This run uses the ASAP7 PDK with modified .lib files. The gates' delay, capacitance and power values were changed, so the results differ from those of the original ASAP7. The other PDK files (.lef, .gds, wire RC) are unchanged.

## src/rtl/bk_adder_pipe_pkg.sv

```systemverilog
// Shared types and sizing helpers for the pipelined Brent-Kung adder/subtractor.
package bk_pkg;

    typedef enum logic {BK_ADD = 1'b0, BK_SUB = 1'b1} bk_op_e;

    typedef struct packed {
        logic g;
        logic p;
    } bk_gp_t;

    function automatic int bk_n_lvl(input int width);
        return 2 * $clog2(width) - 1;
    endfunction

    function automatic int bk_latency(input int width, input int lvl_per_stg);
        return 1 + (bk_n_lvl(width) + lvl_per_stg - 1) / lvl_per_stg;
    endfunction

endpackage

```

## src/rtl/bk_adder_pipe_gp_cell.sv

```systemverilog
// One prefix node: black cell combines (g,p); grey cell only produces g because its
// lower operand is already a complete prefix, so the group propagate is known to be 0.
module bk_gp_cell
    import bk_pkg::*;
#(
    parameter bit GREY = 1'b0
) (
    input  bk_gp_t hi_i,
    input  bk_gp_t lo_i,
    output bk_gp_t gp_o
);

    assign gp_o = '{g: hi_i.g | (hi_i.p & lo_i.g),
                    p: GREY ? 1'b0 : (hi_i.p & lo_i.p)};

endmodule

```

## src/rtl/bk_adder_pipe.sv

```systemverilog
// Pipelined Brent-Kung adder/subtractor with valid/ready flow control and a sideband tag.
// Stage 0 registers generate/propagate; later stages each evaluate LVL_PER_STG prefix levels.
module bk_adder_pipe
    import bk_pkg::*;
#(
    parameter int WIDTH       = 32,
    parameter int LVL_PER_STG = 3,
    parameter int TAG_W       = 4
) (
    input  logic               clk,
    input  logic               rst_n,
    input  logic               in_valid,
    output logic               in_ready,
    input  logic               in_op,
    input  logic [WIDTH-1:0]   in_a,
    input  logic [WIDTH-1:0]   in_b,
    input  logic               in_cin,
    input  logic [TAG_W-1:0]   in_tag,
    output logic               out_valid,
    input  logic               out_ready,
    output logic [WIDTH:0]     out_sum,
    output logic               out_ovf,
    output logic [TAG_W-1:0]   out_tag
);

    localparam int LOG_W = $clog2(WIDTH);
    localparam int N_LVL = bk_n_lvl(WIDTH);
    localparam int LAT   = bk_latency(WIDTH, LVL_PER_STG);
    localparam int LAST  = LAT - 1;

    logic [WIDTH-1:0]          b_eff;
    bk_gp_t [WIDTH-1:0]        gp_in;
    logic [LAST:0]             v_q;
    logic [LAST:0]             ld;
    bk_gp_t [WIDTH-1:0]        gp_q  [LAST];
    bk_gp_t [WIDTH-1:0]        stg_d [LAST];
    logic [WIDTH-1:0]          rp_q  [LAST];
    logic [LAST-1:0]           cin_q, am_q, bm_q;
    logic [TAG_W-1:0]          tag_q [LAT];
    logic [WIDTH:0]            sum_q, sum_d;
    logic                      ovf_q, ovf_d;
    bk_gp_t [N_LVL:0][WIDTH-1:0] node;
    bk_gp_t [N_LVL:1][WIDTH-1:0] src;
    bk_gp_t                    cin_node;
    logic [WIDTH-1:0]          cy;
    logic                      unused_p;

    assign b_eff = (bk_op_e'(in_op) == BK_SUB) ? ~in_b : in_b;

    always_comb begin
        for (int i = 0; i < WIDTH; i++) begin
            gp_in[i].g = in_a[i] & b_eff[i];
            gp_in[i].p = in_a[i] ^ b_eff[i];
        end
    end

    // Carry-in is folded in as bit -1 (g=cin, p=0) ahead of the first prefix level.
    assign cin_node = '{g: cin_q[0], p: 1'b0};

    bk_gp_cell #(.GREY(1'b1)) u_cin (
        .hi_i (gp_q[0][0]),
        .lo_i (cin_node),
        .gp_o (node[0][0])
    );

    for (genvar i = 1; i < WIDTH; i++) begin : g_fold
        assign node[0][i] = gp_q[0][i];
    end

    for (genvar k = 1; k <= N_LVL; k++) begin : g_lvl
        localparam bit UP   = (k <= LOG_W);
        localparam int SPAN = UP ? (1 << (k - 1)) : (1 << (2 * LOG_W - k - 1));

        if (k == 1) begin : g_src0
            assign src[k] = node[0];
        end else if ((k - 1) % LVL_PER_STG == 0) begin : g_src_reg
            assign src[k] = gp_q[(k - 1) / LVL_PER_STG];
        end else begin : g_src_comb
            assign src[k] = node[k - 1];
        end

        for (genvar i = 0; i < WIDTH; i++) begin : g_bit
            localparam bit ACT = UP ? ((i + 1) % (2 * SPAN) == 0)
                                    : (((i + 1) % (2 * SPAN) == SPAN) && (i >= 2 * SPAN));
            localparam bit GRY = UP ? (i + 1 == 2 * SPAN) : 1'b1;
            if (ACT) begin : g_cell
                bk_gp_cell #(.GREY(GRY)) u_cell (
                    .hi_i (src[k][i]),
                    .lo_i (src[k][i - SPAN]),
                    .gp_o (node[k][i])
                );
            end else begin : g_pass
                assign node[k][i] = src[k][i];
            end
        end
    end

    for (genvar s = 0; s < LAST; s++) begin : g_stg
        if (s == 0) begin : g_in
            assign stg_d[s] = gp_in;
        end else begin : g_mid
            assign stg_d[s] = node[s * LVL_PER_STG];
        end
    end

    // A stage may load when it, or every stage downstream of it, can move on.
    for (genvar s = 0; s <= LAST; s++) begin : g_ld
        assign ld[s] = out_ready | ~(&v_q[LAST:s]);
    end

    always_comb begin
        unused_p = 1'b0;
        for (int i = 0; i < WIDTH; i++) begin
            cy[i]    = node[N_LVL][i].g;
            unused_p = unused_p ^ node[N_LVL][i].p;
        end
    end

    assign sum_d = {cy[WIDTH-1], rp_q[LAST-1] ^ {cy[WIDTH-2:0], cin_q[LAST-1]}};
    assign ovf_d = (am_q[LAST-1] == bm_q[LAST-1]) & (sum_d[WIDTH-1] != am_q[LAST-1]);

    always_ff @(posedge clk) begin
        if (!rst_n) begin
            v_q   <= '0;
            cin_q <= '0;
            am_q  <= '0;
            bm_q  <= '0;
            sum_q <= '0;
            ovf_q <= 1'b0;
            for (int s = 0; s < LAST; s++) begin
                gp_q[s] <= '0;
                rp_q[s] <= '0;
            end
            for (int s = 0; s < LAT; s++) begin
                tag_q[s] <= '0;
            end
        end else begin
            if (ld[0]) begin
                v_q[0]   <= in_valid;
                gp_q[0]  <= stg_d[0];
                rp_q[0]  <= in_a ^ b_eff;
                cin_q[0] <= in_cin;
                am_q[0]  <= in_a[WIDTH-1];
                bm_q[0]  <= b_eff[WIDTH-1];
                tag_q[0] <= in_tag;
            end
            for (int s = 1; s < LAST; s++) begin
                if (ld[s]) begin
                    v_q[s]   <= v_q[s-1];
                    gp_q[s]  <= stg_d[s];
                    rp_q[s]  <= rp_q[s-1];
                    cin_q[s] <= cin_q[s-1];
                    am_q[s]  <= am_q[s-1];
                    bm_q[s]  <= bm_q[s-1];
                    tag_q[s] <= tag_q[s-1];
                end
            end
            if (ld[LAST]) begin
                v_q[LAST]   <= v_q[LAST-1];
                sum_q       <= sum_d;
                ovf_q       <= ovf_d;
                tag_q[LAST] <= tag_q[LAST-1];
            end
        end
    end

    assign in_ready  = rst_n & ld[0];
    assign out_valid = v_q[LAST];
    assign out_sum   = sum_q;
    assign out_ovf   = ovf_q;
    assign out_tag   = tag_q[LAST];

endmodule
```

## config.mk

```make
export PLATFORM = asap7
export DESIGN_NAME = bk_adder_pipe
export DESIGN_NICKNAME = d
export VERILOG_FILES = /design/src/rtl/bk_adder_pipe_pkg.sv /design/src/rtl/bk_adder_pipe_gp_cell.sv /design/src/rtl/bk_adder_pipe.sv
export SDC_FILE = /design/constraint.sdc
export NUM_CORES = 1
export LEC_CHECK = 0
export BUFFER_PORTS_ARGS = -buffer_cell BUFx2_ASAP7_75t_R
export CAP_MARGIN = 10
export CORE_ASPECT_RATIO = 0.8
export CORE_MARGIN = 2.5
export CORE_UTILIZATION = 63
export CORNER = TC
export CTS_CLUSTER_DIAMETER = 25
export DETAILED_ROUTE_END_ITERATION = 8
export GPL_TIMING_DRIVEN = 1
export PLACE_DENSITY = 0.82
export SYNTH_ARGS = -nofsm -noshare
export SYNTH_HDL_FRONTEND = slang
export SYNTH_HIERARCHICAL = 1
export SYNTH_MINIMUM_KEEP_SIZE = 0
export SYNTH_SLANG_ARGS = --single-unit
export TC_NLDM_LIB_FILES = /design/modified/asap7sc7p5t_AO_RVT_TT_nldm_211120.lib /design/modified/asap7sc7p5t_INVBUF_RVT_TT_nldm_220122.lib /design/modified/asap7sc7p5t_OA_RVT_TT_nldm_211120.lib /design/modified/asap7sc7p5t_SIMPLE_RVT_TT_nldm_211120.lib /design/modified/asap7sc7p5t_SEQ_RVT_TT_nldm_220123.lib
```

## constraint.sdc

```tcl
# times in ps, capacitances in fF
create_clock -name clk -period 1130 [get_ports clk]
set_input_delay 0 -clock clk [delete_from_list [all_inputs] [get_ports clk]]
set_output_delay 0 -clock clk [all_outputs]
set_load 1 [all_outputs]
```

## asap7_excerpts/config.mk

```make
# From asap7/config.mk (excerpt)
# The design's config.mk overrides what is set with ?=.
export DONT_USE_CELLS          = *x1p*_ASAP7* *xp*_ASAP7*
export DONT_USE_CELLS          += SDF* ICG*
export IO_PLACER_H             ?= M4
export IO_PLACER_V             ?= M5
export PLACE_DENSITY ?= 0.60
export MIN_ROUTING_LAYER       ?= M2
export MIN_CLK_ROUTING_LAYER   ?= M4
export MAX_ROUTING_LAYER       ?= M7
```

## asap7_excerpts/tech.lef

```lef
# From asap7/lef/asap7_tech_1x_201209.lef (excerpt)
LAYER M2
  TYPE ROUTING ;
  DIRECTION HORIZONTAL ;
  WIDTH 0.018 ;
  PITCH 0.045 0.036 ;
END M2
LAYER M3
  TYPE ROUTING ;
  DIRECTION VERTICAL ;
  PITCH 0.036 ;
  WIDTH 0.018 ;
END M3
LAYER M4
  TYPE ROUTING ;
  DIRECTION HORIZONTAL ;
  PITCH 0.048 ;
  WIDTH 0.024 ;
END M4
LAYER M5
  TYPE ROUTING ;
  DIRECTION VERTICAL ;
  PITCH 0.048 ;
  WIDTH 0.024 ;
END M5
LAYER M6
  TYPE ROUTING ;
  DIRECTION HORIZONTAL ;
  PITCH 0.064 ;
  WIDTH 0.032 ;
END M6
LAYER M7
  TYPE ROUTING ;
  DIRECTION VERTICAL ;
  PITCH 0.064 ;
  WIDTH 0.032 ;
  TYPE ROUTING ;
  DIRECTION VERTICAL ;
END M7
# From asap7/lef/asap7sc7p5t_28_R_1x_220121a.lef (excerpt)
SITE asap7sc7p5t
  CLASS CORE ;
  SIZE 0.054 BY 0.270 ;
END asap7sc7p5t
```

## asap7_excerpts/setRC.tcl

```tcl
# From asap7/setRC.tcl (excerpt)
# kohm/um and fF/um, for estimates until the routed wires are extracted.
set_layer_rc -layer M2 -resistance 4.62311E-02 -capacitance 1.84542E-01
set_layer_rc -layer M3 -resistance 3.63251E-02 -capacitance 1.53955E-01
set_layer_rc -layer M4 -resistance 2.03083E-02 -capacitance 1.89434E-01
set_layer_rc -layer M5 -resistance 1.93005E-02 -capacitance 1.71593E-01
set_layer_rc -layer M6 -resistance 1.18619E-02 -capacitance 1.76146E-01
set_layer_rc -layer M7 -resistance 1.25311E-02 -capacitance 1.47030E-01
set_wire_rc -signal -resistance 3.23151E-02 -capacitance 1.73323E-01
set_wire_rc -clock -resistance 5.13971E-02 -capacitance 1.44549E-01
```

## asap7_excerpts/modified/cells.lib

```liberty
/* Modified .lib (not the original ASAP7 values) */
/* Excerpt of the modified library that the flow read. It holds, for a selection of cell families,
   the type with the most instances after synthesis (run 1). It also covers part of the worst setup
   path after layout (run 1). Delay tables are given for some arcs of that path, cut to the rows and
   columns near its slews and loads. The other tables are samples, cut to their first index points.
   All files have the units and conditions of the first. Other cells, attributes and tables are
   omitted. */
/* /design/modified/asap7sc7p5t_AO_RVT_TT_nldm_211120.lib (modified) */
library (asap7sc7p5t_AO_RVT_TT_nldm_211120) {
  delay_model : table_lookup;
  capacitive_load_unit (1,ff);
  leakage_power_unit : "1pW";
  time_unit : "1ps";
  voltage_unit : "1V";
  nom_voltage : 0.7;
  lu_table_template (delay_template_7x7_x1) {
    variable_1 : input_net_transition;
    variable_2 : total_output_net_capacitance;
  }
  cell (AO32x1_ASAP7_75t_R) {
    area : 0.11664;
    leakage_power () {
      value : 97.5374;
    }
    pin (Y) {
      direction : output;
      function : "(A1 * A2 * A3) + (B1 * B2)";
      max_capacitance : 46.08;
      timing () {
        related_pin : "A1";
        timing_sense : positive_unate;
        timing_type : combinational;
        cell_rise (delay_template_7x7_x1) {
          index_1 ("5, 10, 20");
          index_2 ("0.72, 1.44, 2.88");
          values ( \
            "23.913, 27.8791, 34.8279", \
            "25.3105, 29.3346, 36.2808", \
            "28.626, 32.6394, 39.5852" \
          );
        }
      }
    }
    pin (A1) {
      direction : input;
      capacitance : 0.416991;
    }
    pin (A2) {
      direction : input;
      capacitance : 0.346004;
    }
    pin (A3) {
      direction : input;
      capacitance : 0.386221;
    }
    pin (B1) {
      direction : input;
      capacitance : 0.367732;
    }
    pin (B2) {
      direction : input;
      capacitance : 0.33294;
    }
  }
}
/* /design/modified/asap7sc7p5t_INVBUF_RVT_TT_nldm_220122.lib (modified) */
library (asap7sc7p5t_INVBUF_RVT_TT_nldm_211120) {
  lu_table_template (delay_template_7x7_x1) {
    variable_1 : input_net_transition;
    variable_2 : total_output_net_capacitance;
  }
  cell (BUFx2_ASAP7_75t_R) {
    area : 0.0729;
    pin (Y) {
      direction : output;
      function : "A";
      max_capacitance : 92.16;
      timing () {
        related_pin : "A";
        timing_sense : positive_unate;
        timing_type : combinational;
        cell_fall (delay_template_7x7_x1) {
          index_1 ("40, 80, 160");
          index_2 ("1.44, 2.88");
          values ( \
            "52.0666, 57.4852", \
            "67.339, 73.1769", \
            "88.4816, 94.9523" \
          );
        }
      }
    }
    pin (A) {
      direction : input;
      capacitance : 0.577021;
    }
  }
  cell (BUFx3_ASAP7_75t_R) {
    area : 0.08748;
    leakage_power () {
      value : 112.55;
    }
    pin (Y) {
      direction : output;
      function : "A";
      max_capacitance : 92.16;
    }
    pin (A) {
      direction : input;
      capacitance : 0.679957;
    }
  }
  cell (INVx1_ASAP7_75t_R) {
    area : 0.04374;
    leakage_power () {
      value : 36.3227;
    }
    pin (Y) {
      direction : output;
      function : "!A";
      max_capacitance : 46.08;
      timing () {
        related_pin : "A";
        timing_sense : negative_unate;
        timing_type : combinational;
        cell_rise (delay_template_7x7_x1) {
          index_1 ("5, 10, 20");
          index_2 ("0.72, 1.44, 2.88");
          values ( \
            "6.63086, 9.4476, 14.9525", \
            "8.35139, 11.1513, 16.6204", \
            "11.1295, 14.6579, 20.318" \
          );
        }
      }
    }
    pin (A) {
      direction : input;
      capacitance : 0.539337;
    }
  }
}
/* /design/modified/asap7sc7p5t_OA_RVT_TT_nldm_211120.lib (modified) */
library (asap7sc7p5t_OA_RVT_TT_nldm_211120) {
  lu_table_template (delay_template_7x7_x1) {
    variable_1 : input_net_transition;
    variable_2 : total_output_net_capacitance;
  }
  power_lut_template (power_template_7x7_x1) {
    variable_1 : input_transition_time;
    variable_2 : total_output_net_capacitance;
  }
  cell (OAI22x1_ASAP7_75t_R) {
    area : 0.1458;
    leakage_power () {
      value : 138.996;
    }
    pin (Y) {
      direction : output;
      function : "(!A1 * !A2) + (!B1 * !B2)";
      max_capacitance : 46.08;
      timing () {
        related_pin : "A1";
        timing_sense : negative_unate;
        timing_type : combinational;
        cell_rise (delay_template_7x7_x1) {
          index_1 ("5, 10");
          index_2 ("0.72, 1.44, 2.88");
          values ( \
            "11.976, 15.4043, 22.0983", \
            "13.4207, 16.8593, 23.608" \
          );
        }
      }
      internal_power () {
        related_pin : "B2";
        when : "(!A1 * A2 * !B1)";
        rise_power (power_template_7x7_x1) {
          index_1 ("5, 10, 20");
          index_2 ("0.72, 1.44");
          values ( \
            "0.696842, 0.698363", \
            "0.685811, 0.686076", \
            "0.676518, 0.68019" \
          );
        }
      }
    }
    pin (A1) {
      direction : input;
      capacitance : 1.188;
    }
    pin (A2) {
      direction : input;
      capacitance : 1.3411;
    }
    pin (B1) {
      direction : input;
      capacitance : 1.08641;
    }
    pin (B2) {
      direction : input;
      capacitance : 1.24519;
    }
  }
}
/* /design/modified/asap7sc7p5t_SIMPLE_RVT_TT_nldm_211120.lib (modified) */
library (asap7sc7p5t_SIMPLE_RVT_TT_nldm_211120) {
  lu_table_template (delay_template_7x7_x1) {
    variable_1 : input_net_transition;
    variable_2 : total_output_net_capacitance;
  }
  power_lut_template (power_template_7x7_x1) {
    variable_1 : input_transition_time;
    variable_2 : total_output_net_capacitance;
  }
  cell (AND2x2_ASAP7_75t_R) {
    area : 0.08748;
    leakage_power () {
      value : 122.825;
    }
    pin (Y) {
      direction : output;
      function : "(A * B)";
      max_capacitance : 92.16;
      timing () {
        related_pin : "B";
        timing_sense : positive_unate;
        timing_type : combinational;
        cell_fall (delay_template_7x7_x1) {
          index_1 ("40, 80, 160");
          index_2 ("23.04, 46.08");
          values ( \
            "87.5655, 135.943", \
            "100.328, 148.596", \
            "118.157, 166.629" \
          );
        }
      }
    }
    pin (A) {
      direction : input;
      capacitance : 0.396327;
    }
    pin (B) {
      direction : input;
      capacitance : 0.431584;
    }
  }
  cell (NAND2x1_ASAP7_75t_R) {
    area : 0.08748;
    leakage_power () {
      value : 47.4425;
    }
    pin (Y) {
      direction : output;
      function : "(!A) + (!B)";
      max_capacitance : 46.08;
      timing () {
        related_pin : "A";
        timing_sense : negative_unate;
        timing_type : combinational;
        cell_rise (delay_template_7x7_x1) {
          index_1 ("5, 10");
          index_2 ("0.72, 1.44, 2.88");
          values ( \
            "17.3298, 22.28, 31.9351", \
            "20.1945, 25.3072, 34.9301" \
          );
        }
      }
    }
    pin (A) {
      direction : input;
      capacitance : 1.00999;
    }
    pin (B) {
      direction : input;
      capacitance : 1.01014;
    }
  }
  cell (NOR2x1_ASAP7_75t_R) {
    area : 0.08748;
    leakage_power () {
      value : 52.5202;
    }
    pin (Y) {
      direction : output;
      function : "(!A * !B)";
      max_capacitance : 46.08;
      timing () {
        related_pin : "A";
        timing_sense : negative_unate;
        timing_type : combinational;
        cell_rise (delay_template_7x7_x1) {
          index_1 ("5, 10, 20");
          index_2 ("0.72, 1.44, 2.88");
          values ( \
            "11.0154, 14.3454, 20.9054", \
            "12.8, 16.1562, 22.7504", \
            "15.6334, 19.3681, 25.9976" \
          );
        }
      }
    }
    pin (A) {
      direction : input;
      capacitance : 1.11151;
    }
    pin (B) {
      direction : input;
      capacitance : 1.12907;
    }
  }
  cell (OR2x2_ASAP7_75t_R) {
    area : 0.08748;
    leakage_power () {
      value : 127.658;
    }
    pin (Y) {
      direction : output;
      function : "(A) + (B)";
      max_capacitance : 92.16;
      timing () {
        related_pin : "B";
        timing_sense : positive_unate;
        timing_type : combinational;
        cell_fall (delay_template_7x7_x1) {
          index_1 ("40, 80");
          index_2 ("11.52, 23.04, 46.08, 92.16");
          values ( \
            "62.5226, 85.1009, 129.843, 219.015", \
            "73.1384, 96.0123, 140.599, 229.752" \
          );
        }
      }
    }
    pin (A) {
      direction : input;
      capacitance : 0.445911;
    }
    pin (B) {
      direction : input;
      capacitance : 0.458272;
    }
  }
  cell (OR4x1_ASAP7_75t_R) {
    area : 0.10206;
    pin (Y) {
      direction : output;
      function : "(A) + (B) + (C) + (D)";
      max_capacitance : 46.08;
      timing () {
        related_pin : "A";
        timing_sense : positive_unate;
        timing_type : combinational;
        cell_fall (delay_template_7x7_x1) {
          index_1 ("20, 40, 80");
          index_2 ("2.88, 5.76");
          values ( \
            "54.1899, 67.3346", \
            "60.916, 74.0711", \
            "71.9673, 85.5136" \
          );
        }
      }
    }
    pin (A) {
      direction : input;
      capacitance : 0.524634;
    }
    pin (B) {
      direction : input;
      capacitance : 0.485632;
    }
    pin (C) {
      direction : input;
      capacitance : 0.482044;
    }
    pin (D) {
      direction : input;
      capacitance : 0.499164;
    }
  }
  cell (TIELOx1_ASAP7_75t_R) {
    area : 0.04374;
    leakage_power () {
      value : 0.92713;
    }
    pin (L) {
      direction : output;
      function : "0";
    }
  }
  cell (XOR2x2_ASAP7_75t_R) {
    area : 0.16038;
    leakage_power () {
      value : 241.688;
    }
    pin (Y) {
      direction : output;
      function : "(A * !B) + (!A * B)";
      max_capacitance : 92.16;
      timing () {
        related_pin : "A";
        timing_sense : positive_unate;
        timing_type : combinational;
        when : "!B";
        cell_rise (delay_template_7x7_x1) {
          index_1 ("5, 10");
          index_2 ("1.44, 2.88");
          values ( \
            "27.9968, 32.7449", \
            "29.4629, 34.2077" \
          );
        }
      }
      internal_power () {
        related_pin : "B";
        when : "!A";
        rise_power (power_template_7x7_x1) {
          index_1 ("5, 10, 20");
          index_2 ("1.44, 2.88, 5.76");
          values ( \
            "0.263418, 0.271656, 0.282187", \
            "0.25969, 0.268383, 0.279061", \
            "0.255982, 0.263723, 0.269923" \
          );
        }
      }
    }
    pin (A) {
      direction : input;
      capacitance : 0.90242;
    }
    pin (B) {
      direction : input;
      capacitance : 0.95259;
    }
  }
}
/* /design/modified/asap7sc7p5t_SEQ_RVT_TT_nldm_220123.lib (modified) */
library (asap7sc7p5t_SEQ_RVT_TT_nldm_220123) {
  lu_table_template (delay_template_7x7) {
    variable_1 : input_net_transition;
    variable_2 : total_output_net_capacitance;
  }
  power_lut_template (passive_power_template_7x1) {
    variable_1 : input_transition_time;
  }
  cell (DFFHQNx1_ASAP7_75t_R) {
    area : 0.2916;
    leakage_power () {
      value : 176.897;
    }
    pin (QN) {
      direction : output;
      function : "IQN";
      max_capacitance : 46.08;
      timing () {
        related_pin : "CLK";
        timing_sense : non_unate;
        timing_type : rising_edge;
        cell_fall (delay_template_7x7) {
          index_1 ("10, 20, 40");
          index_2 ("2.88, 5.76");
          values ( \
            "92.2383, 111.127", \
            "97.2105, 116.104", \
            "105.765, 124.661" \
          );
        }
      }
    }
    pin (CLK) {
      direction : input;
      capacitance : 0.422515;
      internal_power () {
        when : "(!D * !QN)";
        fall_power (passive_power_template_7x1) {
          index_1 ("5, 10");
          values ( \
            "0.906662, 0.90124" \
          );
        }
      }
    }
    pin (D) {
      direction : input;
      capacitance : 0.497352;
    }
    ff (IQN,IQNN) {
      clocked_on : "CLK";
      next_state : "!D";
    }
  }
}
```

The following results are with the modified .lib, not the original.
# Word-level counts from Yosys, hierarchy flattened
# Memories as Yosys holds them, arrays and structs flattened.
# Cells that the tools add are included.
word_totals:
  ramBits: 304
  reg_bits: 47
  output_inout_bits: 40
  mem_count: 3
memory_table:
  columns: ["name", "words", "word_bits", "rd", "rd_clocked_by_memory_dff", "wr", "line", "source"]
  rows:
  - ["gp_q", 3, 64, 3, 0, 3, "bk_adder_pipe.sv:35", "bk_gp_t [WIDTH-1:0] gp_q [LAST];"]
  - ["rp_q", 3, 32, 3, 0, 3, "bk_adder_pipe.sv:37", "logic [WIDTH-1:0] rp_q [LAST];"]
  - ["tag_q", 4, 4, 4, 0, 4, "bk_adder_pipe.sv:39", "logic [TAG_W-1:0] tag_q [LAT];"]
op_classes:
  n_mux: 24
  n_reduce_logical: 3
  n_eq_ne: 2
  bitwise: 229
op_table:
  columns: ["op", "n"]
  rows:
  - ["$mux 64", 3]
  - ["$mux 32", 4]
  - ["$and 1x1->1", 118]
  - ["$or 1x1->1", 72]
  - ["$xor 32x32->32", 2]
  - ["$not 32->32", 1]
  - ["$xor 1x1->1", 32]
  - ["$mux 4", 4]
  - ["$mux 1", 13]
  - ["$not 1->1", 4]
  - ["$reduce_and 4->1", 1]
  - ["$reduce_and 3->1", 1]
  - ["$reduce_and 2->1", 1]
  - ["$eq 1x1->1", 1]
  - ["$ne 1x1->1", 1]

# Logic depth before layout (Yosys ltp)
# Gate-level depths: netlist (run 1).
# An unclocked memory read counts as a cell.
depth:
  ltp_word: 10
  ltp_mapped: 8
  depth_no_buf: 8

# Cells and area by module
# Netlist (run 1), hierarchy kept.
by_module_without_submodules:
  columns: ["mod", "instances", "cells_each", "area_each_um2", "seq_area_each_um2"]
  rows:
  - ["bk_adder_pipe", 1, 1036, 160.949, 83.398]
  - ["bk_gp_cell at g_lvl[1].g_bit[1].g_cell.u_cell ...", 32, 3, 0.219, 0.000]
  - ["bk_gp_cell at g_lvl[1].g_bit[11].g_cell.u_cell ...", 26, 2, 0.190, 0.000]

# Worst setup path before layout (run 1)
# No wires, ideal clock.
synth_path:
  kind: "reg-to-reg"
  start: "register v_q[3]"
  end: "memory gp_q[0][50] in the netlist's numbering"
  setup_slack_ps: 686.5
  path_stages_with_launch: 9
  arrival_ps: 412.9
  cell_sequence: "DFFHQNx1 -> OR4x1 -> BUFx3 -> OR2x2 -> BUFx6f -> NOR2x2 -> BUFx6f -> AO32x1 -> BUFx3"
synth_lines:
  columns: ["item", "line", "source"]
  rows:
  - ["from (decl)", "bk_adder_pipe.sv:33", "logic [LAST:0] v_q;"]
  - ["from (signal, indexed assignment)", "bk_adder_pipe.sv:149", "v_q[s] <= v_q[s-1];"]
  - ["from (signal, indexed assignment)", "bk_adder_pipe.sv:159", "v_q[LAST] <= v_q[LAST-1];"]
  - ["to (decl)", "bk_adder_pipe.sv:35", null]

# Final worst setup path (run 1)
layout_path:
  start: "register v_q[3]"
  end: "output in_ready"
layout_between:
  elab_chain_len: 4
layout_lines:
  columns: ["item", "line", "source"]
  rows:
  - ["$reduce_and 4->1", "bk_adder_pipe.sv:108", "assign ld[s] = out_ready | ~(&v_q[LAST:s]);"]
  - ["$not 1->1", "bk_adder_pipe.sv:108", null]
  - ["$or 1x1->1", "bk_adder_pipe.sv:108", null]
  - ["$and 1x1->1", "bk_adder_pipe.sv:167", "assign in_ready = rst_n & ld[0];"]
  - ["to (decl)", "bk_adder_pipe.sv:13", "output logic in_ready,"]
# No other way between the ends.

# Cells and area after synthesis (run 1), for the excerpt's cell types
synth_cell_usage:
  columns: ["lib_cell", "n", "area_um2"]
  rows:
  - ["DFFHQNx1", 286, 83.398]
  - ["INVx1", 209, 9.142]
  - ["OAI22x1", 178, 25.952]
  - ["XOR2x2", 87, 13.953]
  - ["BUFx3", 80, 6.998]
  - ["BUFx2", 75, 5.468]
  - ["AO32x1", 71, 8.281]
  - ["TIELOx1", 33, 1.443]
  - ["AND2x2", 28, 2.449]
  - ["NAND2x1", 4, 0.350]
  - ["NOR2x1", 3, 0.262]
  - ["OR2x2", 3, 0.262]
  - ["OR4x1", 1, 0.102]
  - ["types not in the excerpt (12)", 126, 14.813]
  - ["all cells", 1184, 172.875]

# Slew, load and delay along the final worst setup path (run 1)
# Loads are pin plus wire capacitance. Wire resistance can move a delay away from a plain table lookup.
layout_launch:
  kind: "reg-to-output"
  launch_clk_at_ps: 188.7
layout_arcs:
  columns: ["lib_cell", "arc", "edges", "wire_delay_in_ps", "in_slew_ps", "load_cap_fF", "cell_delay_ps", "out_arrival_ps"]
  rows:
  - ["DFFHQNx1", "CLK->QN", "rise->fall", 0.0, 29.8, 4.48, 111.8, 300.5]
  - ["OR4x1", "A->Y", "fall->fall", 0.3, 71.7, 5.49, 81.3, 382.1]
  - ["OR2x2", "B->Y", "fall->fall", 0.8, 58.3, 26.22, 91.8, 474.7]
  - ["AND2x2", "B->Y", "fall->fall", 3.1, 123.4, 23.45, 108.7, 586.5]
  - ["BUFx2", "A->Y", "fall->fall", 4.5, 118.5, 1.21, 76.5, 667.5]
layout_capture:
  arrival_ps: 667.6
  t_required_ps: 1130.0
  setup_slack_ps: 462.4

The following results are with the modified .lib, not the original.
==> flow_summary_export.csv, run 1 <==
group,metric,value,unit
outcome,status,"complete, no violations",
setup_path,crit_fanout,40,
sta,finalCritPeriodShare,59.08,%
clock_network,cts_setup_buffers,0,
power,switching_share,15.93,%
global_routing,grt_start_max_net_pins,73,
floorplan,core_area,259.6,um2
floorplan,die-height,19.55,um
power,power_density,4324,nW/um2
synth,syn_area_per_cell,0.1480,um2
setup_path,crit_path_top_delay_cell,"DFFHQNx1",
min_path,worstHoldPathType,"input port to flop",
floorplan,die_w,23.18,um
synth,synthCells,1126,
power,vdd_drop_max,0.001688,V
final_layout,finalNetCount,1617,
sta,finClkSkew,14.04,ps
power,p_int,742.8,uW
final_layout,layoutNonFillerInstCount,1666,
clock_network,cts_hold_buf,247,
setup_path,start_kind,"flop",
floorplan,rows,53,
sta,max_slew_margin,6.898,%
final_layout,layout_common_cells,"BUFx2 (546), DFFHQNx1 (278), INVx1 (205), OAI22x1 (173), XOR2x2 (87)",
global_routing,grt_pass1_wl,4899,um
sta,rsz0062_at_grt,"no",
power,p_leak,0.1288,uW
setup_path,arrival,668,ps
placement,hpwl,1940,um
final_layout,drive_above_1_share,50.58,%
flow_run,cap_viol_max_count,0,
power,pwr-share-seq,56.5,%
setup_path,path_cells,"OR4x1 -> OR2x2 -> AND2x2 -> BUFx2",
setup_path,crit_type,"flop to output port",
power,p_switching,140.7,uW
final_layout,antenna_cells,0,
sta,setup_tns,0,ps
drt,wl_m4,432,um
global_routing,first_global_vias,9966,
clock_network,cts_tree,"done",
setup_path,critical-path-top-delay-family,"simple AND/OR/NAND/NOR gates",
power,power_frac_comb,13.9,%
clock_network,htreeDepth,1,
placement,globalplace.congestion,0.5388,
placement,place_inst,1186,
global_routing,grt_use_total,8.049,%
drt,wl_m2,1207,um
clock_network,cts_buffers,28,
power,clockPowerShare,29.7,%
drt,drc,0,
placement,io_buffers,113,
sta,setup_viol,0,
sta,drv_slew,0,
floorplan,die_area,453.1,um2
drt,routed_wl,3740,um
clock_network,clk_pin_slew,34,ps
final_layout,syn2layout_area_growth,22.62,%
clock_network,cts_buffer_depth,3,
drt,dr.pass1.iters,4,
setup_path,crit_buf_inv,1,
drt,vias_per_cell,7.110,
clock_network,cts_root_buffer,"BUFx4",
sta,max_slew.worst_pin.slew,297.9,ps
drt,vias,11846,
clock_network,cts.repair.resized,0,
setup_path,endpoint_kind,"output port",
setup_path,cpPeakStageDelay,112,ps
final_layout,final_common_cell,"BUFx2",
drt,ant_nets,0,
drt,drt_iter0_markers,306,
drt,wire_per_inst,2.245,um
synth,synth_warnings,92,
clock_network,insertion_delay,190,ps
sta,clock.fmax,1498,MHz
sta,period_needed,667.6,ps
floorplan,pin_count,114,
clock_network,cts.sinks,278,
setup_path,cp_data_required_time,1130,ps
drt,dr_wl_m3,1908,um
sta,hold_violations,0,
global_routing,grt-ovfl-total,0,
synth,synth_area,166.6,um2
floorplan,initial_core_util,64.18,%
final_layout,fillCellCount,973,
==> metal layers <==
metal  part of all wire [%]  global-route usage [%]  up-vias
M1                        -                       -     4542
M2                       32                   17.24     6249
M3                       51                   17.23      889
M4                       12                   2.147      166
M5                      5.1                   2.241        0
M6                        0                       0        0
M7                        0                       0        -
==> sequential cells by signal, summed over array words and instances (netlist names) <==
name and cells:
tag_q 16, out_sum 33, cin_q 3, out_ovf 1, rp_q 34, gp_q 181, am_q 3, v_q 4
bm_q 3
==> worst reg2reg max path: stages (launching register included) <==
cell and delay, ps:
DFFHQNx1 112, OR4x1 82, OR2x2 93, AND2x2 112
AO32x1 58, BUFx2 37, BUFx2 33, BUFx2 35
==> power by group through the flow <==
stage	clock network (uW)	logic, uW	registers (uW)
floorplan	0	74.0	517
global placement	0	74.7	518
detailed placement	0	75.4	519
CTS	261	102	498
global route	271	126	499
finish	262	123	499
==> per-stage QoR <==
step	total power [uW]	instance area (um2)	util (%)	worst slack [ps]	hold WS [ps]
after detailed placement	594.0	165.7	63.81	638.0	36.09
after global routing	896.3	204.3	78.70	445.5	18.44
after CTS	861.0	190.8	73.48	478.4	-129.8
final	883.6	204.3	78.70	462.4	27.42
after global placement	593.0	165.7	63.81	644.9	35.74
after floorplan	591.1	165.2	-	686.5	4.549
==> area by class of cell <==
| type | instances | area [um2] | share of cell area, % |
|---|---|---|---|
| multi-input cells | 476 | 63.15 | 30.90 |
| clock inverters | 6 | 0.2624 | 0.1284 |
| well taps | 106 | 3.091 | 1.513 |
| inverters | 200 | 8.763 | 4.288 |
| repair buffers | 559 | 41.17 | 20.15 |
| clock buffers | 41 | 6.838 | 3.346 |
| flip-flops and latches | 278 | 81.06 | 39.67 |
==> path summary, 6_finish.rpt <==
path | slack, ps | cells after the start | from | end
min | 27 | 8 | in_b[10] | gp_q[0][21]
max | 462 | 4 | v_q[3] | in_ready
min reg2reg | 65 | 1 | gp_q[0][44] | gp_q[0][108]
max reg2reg | 564 | 7 | v_q[3] | gp_q[0][13]
(Power assumes the default switching activity.)
==> run 2, diff against run 1 <==
CORE_UTILIZATION = 60   (was 63)
PLACE_DENSITY = 0.79   (was 0.82)
clock period = 670 ps   (was 1130 ps; I/O delays follow)
The following results are with the modified .lib, not the original.
==> flow_summary_export.csv, run 2 (synthesis gave the netlist of run 1 again) <==
group,metric,value,unit
global_routing,grt_start_max_net_pins,73,
floorplan,core_area,270.8,um2
floorplan,die_area,470.4,um2
floorplan,rows,54,
global_routing,grt_pass1_wl,4948,um
floorplan,die-height,19.91,um
sta,clock.fmax,1556,MHz
setup_path,cp_data_required_time,670,ps
global_routing,grt_use_total,7.940,%
power,power_density,7295,nW/um2
final_layout,final_common_cell,"BUFx2",
setup_path,crit_path_top_delay_cell,"DFFHQNx1",
power,vdd_drop_max,0.002500,V
drt,routed_wl,3839,um
placement,place_inst,1186,
setup_path,crit_buf_inv,1,
placement,globalplace.congestion,0.5331,
floorplan,initial_core_util,61.53,%
final_layout,syn2layout_area_growth,22.82,%
clock_network,cts_tree,"done",
setup_path,reg2regPathDepth,7,
global_routing,first_global_vias,9860,
sta,hold_violations,0,
final_layout,top_register,"gp_q",
setup_path,critical-path-top-delay-family,"simple AND/OR/NAND/NOR gates",
min_path,hold_path_end,"gp_q[0][22]",
sta,finClkSkew,14.94,ps
setup_path,crit_fanout,40,
clock_network,htreeDepth,1,
floorplan,die_w,23.63,um
clock_network,cts.sinks,278,
sta,setup_viol,0,
setup_path,endpoint_kind,"output port",
setup_path,reg2reg_slack,114,ps
setup_path,cpPeakStageDelay,115,ps
clock_network,clk_pin_slew,33,ps
sta,finalCritPeriodShare,95.90,%
final_layout,finalNetCount,1617,
final_layout,layout_common_cells,"BUFx2 (548), DFFHQNx1 (278), INVx1 (206), OAI22x1 (173), XOR2x2 (87)",
drt,ant_nets,0,
sta,max_slew_margin,15.46,%
final_layout,drive_above_1_share,50.54,%
clock_network,cts_buffer_depth,3,
sta,period_needed,642.5,ps
drt,dr_wl_m3,1980,um
drt,drt_iter0_markers,255,
flow_run,cap_viol_max_count,0,
floorplan,pin_count,114,
placement,io_buffers,113,
setup_path,reg2reg_from,"v_q[3]",
drt,vias,11844,
global_routing,grt-ovfl-total,0,
clock_network,cts_buffers,28,
outcome,status,"complete, no violations",
drt,dr.pass1.iters,4,
drt,wire_per_inst,2.300,um
final_layout,largest_reg_flops,181,
setup_path,arrival,643,ps
setup_path,start_kind,"flop",
sta,max_slew.worst_pin.slew,270.5,ps
drt,wl_m2,1241,um
placement,hpwl,1967,um
sta,setup_tns,0,ps
sta,holdWs,25.79,ps
clock_network,insertion_delay,192,ps
min_path,hold_start,"in_b[11]",
final_layout,layoutNonFillerInstCount,1669,
setup_path,crit_type,"flop to output port",
final_layout,antenna_cells,0,
power,p_leak,0.1291,uW
sta,drv_slew,0,
drt,vias_per_cell,7.096,
sta,rsz0062_at_grt,"no",
clock_network,cts_root_buffer,"BUFx4",
drt,drc,0,
min_path,worstHoldPathType,"input port to flop",
drt,wl_m4,395,um
min_path,whs_path_depth,8,
setup_path,worstReg2RegEnd,"gp_q[0][23]",
setup_path,path_cells,"OR4x1 -> OR2x2 -> AND2x4 -> BUFx2",
-- run 2: changes by cell type in the layout (fill, tap and decap cells not counted) --
cell / delta
AND2x2: -1
AND2x4: +1
BUFx2: +2
BUFx3: -5
BUFx6f: +2
BUFx8: +1
INVx1: +1
-- run 2: layout make-up --
| class | instances | area (um2) |
|---|---|---|
| clock buffers | 41 | 6.867 |
| flip-flops and latches | 278 | 81.06 |
| inverters | 200 | 8.763 |
| fillers | 1059 | 66.16 |
| repair buffers | 559 | 41.32 |
| multi-input cells | 476 | 63.20 |
| clock inverters | 7 | 0.3062 |
| well taps | 108 | 3.149 |
-- run 2: per-layer routing --
| metal | vias up | global-route usage, % | share of wire (%) |
|---|---|---|---|
| M5 | 6 | 2.024 | 5.6 |
| M7 | - | 0 | 0.16 |
| M3 | 779 | 17.43 | 52 |
| M2 | 6343 | 16.90 | 32 |
| M1 | 4543 | - | - |
| M4 | 169 | 1.872 | 10 |
| M6 | 4 | 0 | 0 |
-- run 2: how the worst max path moves through the flow --
| stage | from | endpoint | cells after the start |
|---|---|---|---|
| 2_1_floorplan | v_q[3] | gp_q[0][50] | 8 |
| 3_3_place_gp | v_q[3] | gp_q[0][133] | 4 |
| 3_5_place_dp | v_q[3] | gp_q[0][129] | 4 |
| 4_1_cts | v_q[3] | in_ready | 4 |
| 5_1_grt | v_q[3] | in_ready | 4 |
| 6_report | v_q[3] | in_ready | 4 |
-- run 2: worst reg2reg max path: stages (launching register included) --
cell and delay, ps:
DFFHQNx1 115, OR4x1 84, OR2x2 52, NOR2x2 99
AO32x1 86, BUFx2 37, BUFx2 32, BUFx2 33
-- run 2: stage by stage --
stage	total power [uW]	util, %	area [um2]	setup slack [ps]
floorplan	996.8	-	165.2	226.5
detailed placement	1001	61.19	165.7	207.1
global placement	1000	61.19	165.7	213.9
global route	1514	75.57	204.7	12.89
CTS	1455	70.60	191.2	10.98
finish	1493	75.57	204.7	27.50
-- run 2: what timing repair did --
item | in CTS | in global routing
hold endpoints to repair | 245 | 87
resized for setup | 0 | 1
hold buffers | 251 | 184
setup buffers | 0 | 0
setup endpoints to repair | 0 | 1
-- run 2: report_power, final --
group	total (uW)	switching [uW]	internal (uW)	leakage, uW
combinational	207	61.6	145	0.0761
clock	445	156	289	0.00526
sequential	841	20.7	820	0.0477
==> run 3, diff against run 2 <==
CORE_UTILIZATION = 59   (was 60)
PLACE_DENSITY = 0.78   (was 0.79)
SYNTH_HIERARCHICAL = default   (was 1)
SYNTH_MINIMUM_KEEP_SIZE = default   (was 0)
The following results are with the modified .lib, not the original.
==> flow_summary_export.csv, run 3 <==
group,metric,value,unit
setup_path,endpoint_kind,"output port",
drt,vias_per_cell,7.672,
final_layout,fillCellCount,941,
min_path,hold_path_end,"v_q[1]",
placement,hpwl,2213,um
floorplan,pin_count,114,
clock_network,cts_root_buffer,"BUFx4",
power,power_frac_comb,13.9,%
min_path,whs_path_depth,6,
clock_network,cts_buffer_depth,3,
synth,syn_area_per_cell,0.1601,um2
final_layout,top_register,"gp_q",
drt,top_layer,"M5",
power,pwr-share-seq,57.8,%
sta,hold_violations,0,
setup_path,cp_data_required_time,670,ps
synth,yosysSeqAreaShare,50.14,%
floorplan,die_w,23.51,um
floorplan,rows,54,
synth,synth_top_area_share,50.14,%
sta,period_needed,583.9,ps
drt,ant_nets,0,
global_routing,grt-ovfl-total,0,
synth,synth_area,161.7,um2
synth,ys_ff_latch,278,
power,clockPowerShare,28.3,%
sta,finClkSkew,16.60,ps
synth,yosysTopAreaCell,"DFFHQNx1",
setup_path,crit_type,"flop to output port",
synth,ys_types,32,
clock_network,cts_tree,"done",
drt,wl_m2,1595,um
setup_path,reg2reg_from,"v_q[3]",
drt,dr.pass1.iters,4,
clock_network,cts.repair.resized,0,
placement,place_area,166.8,um2
final_layout,largest_reg_flops,166,
placement,io_buffers,113,
setup_path,reg2reg_slack,94,ps
setup_path,critical-path-top-delay-family,"buffers and inverters",
clock_network,insertion_delay,193,ps
synth,synthCells,1010,
global_routing,first_global_vias,9509,
clock_network,clk_pin_slew,29,ps
clock_network,cts_setup_buffers,0,
final_layout,final_common_cell,"BUFx2",
floorplan,initial_core_util,60.04,%
sta,max_slew_margin,17.62,%
synth,synth_warnings,1,
power,p_switching,252.3,uW
power,vdd_drop_max,0.002218,V
final_layout,finalNetCount,1577,
global_routing,grt_use_total,8.656,%
setup_path,crit_buf_inv,2,
synth,synthTopCellsByArea,"DFFHQNx1 (50%), OAI22x1 (12%), XOR2x2 (5.9%)",
power,power_density,7169,nW/um2
drt,drt_iter0_markers,378,
setup_path,worstReg2RegEnd,"gp_q[0][26]",
drt,dr_wl_m3,2019,um
synth,synthesis.nets,1084,
setup_path,crit_fanout,39,
drt,routed_wl,4370,um
clock_network,cts_hold_buf,244,
setup_path,cpPeakStageDelay,117,ps
final_layout,syn2layout_area_growth,26.96,%
drt,drc,0,
synth,yosys-top-cells-count,"DFFHQNx1 (278), OAI22x1 (129), INVx1 (89)",
sta,setup_tns,0,ps
synth,synth_ff_type,"DFFHQNx1",
outcome,status,"complete, no violations",
sta,setup_viol,0,
min_path,hold_start,"rst_n",
sta,max_slew.worst_pin.slew,263.6,ps
synth,synth.most_common_cell,"DFFHQNx1",
sta,clock.fmax,1713,MHz
floorplan,die_area,465.5,um2
drt,wire_per_inst,2.681,um
sta,holdWs,12.09,ps
sta,drv_slew,0,
setup_path,crit_path_top_delay_cell,"DFFHQNx1",
global_routing,grt_start_max_net_pins,82,
sta,finalCritPeriodShare,87.15,%
setup_path,path_cells,"OR4x1 -> OAI21x1 -> INVx2 -> BUFx2",
final_layout,drive_above_1_share,49.54,%
sta,rsz0062_at_grt,"no",
power,p_int,1219,uW
clock_network,cts.sinks,278,
drt,wl_m4,551,um
synth,synthArstFlopShare,0,%
power,switching_share,17.15,%
setup_path,reg2regPathDepth,5,
final_layout,fin_area,205.2,um2
clock_network,htreeDepth,1,
placement,globalplace.congestion,0.5461,
final_layout,antenna_cells,0,
floorplan,die-height,19.81,um
global_routing,grt_pass1_wl,5295,um
floorplan,core_area,269.3,um2
setup_path,start_kind,"flop",
flow_run,cap_viol_max_count,0,
min_path,worstHoldPathType,"input port to flop",
setup_path,arrival,584,ps
drt,vias,12505,
clock_network,cts_buffers,29,
final_layout,layout_common_cells,"BUFx2 (549), DFFHQNx1 (278), OAI22x1 (129), INVx1 (102), OAI21x1 (79)",
power,p_leak,0.1298,uW
run 3: layer usage:
layer  GRT usage, %  up-vias
M7                0        -
M1                -     4535
M5            1.874        0
M6                0        0
M3            15.53     1176
M4            2.675      175
M2            22.19     6619
run 3: logic make-up (layout without fill, tap and decap cells):
group                     after synthesis  after routing  synth area share (%)
DFF                                   278            278                 50.14
xor gates and xnor gates               93             93                 9.226
buffers and inverters                 191            703                 7.549
and+or+nand+nor                       105            105                 5.997
AOI/OAI and AO/OA                     343            343                 27.08
run 3: worst max-delay path by stage:
stage | cells after the start | end | startpoint | slack (ps)
2_1_floorplan | 7 | gp_q[0][39] | v_q[3] | 248
3_3_place_gp | 4 | gp_q[0][20] | v_q[3] | 180
3_5_place_dp | 4 | gp_q[0][14] | v_q[3] | 170
4_1_cts | 4 | in_ready | v_q[3] | 100
5_1_grt | 4 | in_ready | v_q[3] | 68
6_report | 4 | in_ready | v_q[3] | 86
run 3: layout make-up:
class	count	area, um2	share of cell area [%]
repair buffers	563	42.01	20.47
clock buffers	36	6.022	2.934
well taps	108	3.149	1.534
clock inverters	14	0.6561	0.3197
inverters	90	3.951	1.925
flip-flops and latches	278	81.06	39.50
multi-input cells	541	68.39	33.32
run 3: tightest hold or removal path, delay by kind of cell:
family	cells	cell delay, ps
AO/OA/AOI/OAI	1	34
buffers and inverters	5	193
run 3: power groups by stage:
stage	Clock, uW	Sequential, uW	Combinational (uW)
6_report	417	850	205
3_3_place_gp	0	880	120
3_5_place_dp	0	881	121
5_1_grt	430	850	209
2_1_floorplan	0	875	106
4_1_cts	412	847	165
run 3: stage by stage:
stage,utilization [%],setup slack [ps],instances,total power [uW]
final,76.22,86.12,1630,1471
after floorplan,-,248.0,1010,981.1
after CTS,71.03,100.0,1438,1424
after global routing,76.22,68.23,1630,1489
after detailed placement,61.94,170.4,1144,1001
after global placement,61.94,179.5,1144,1000
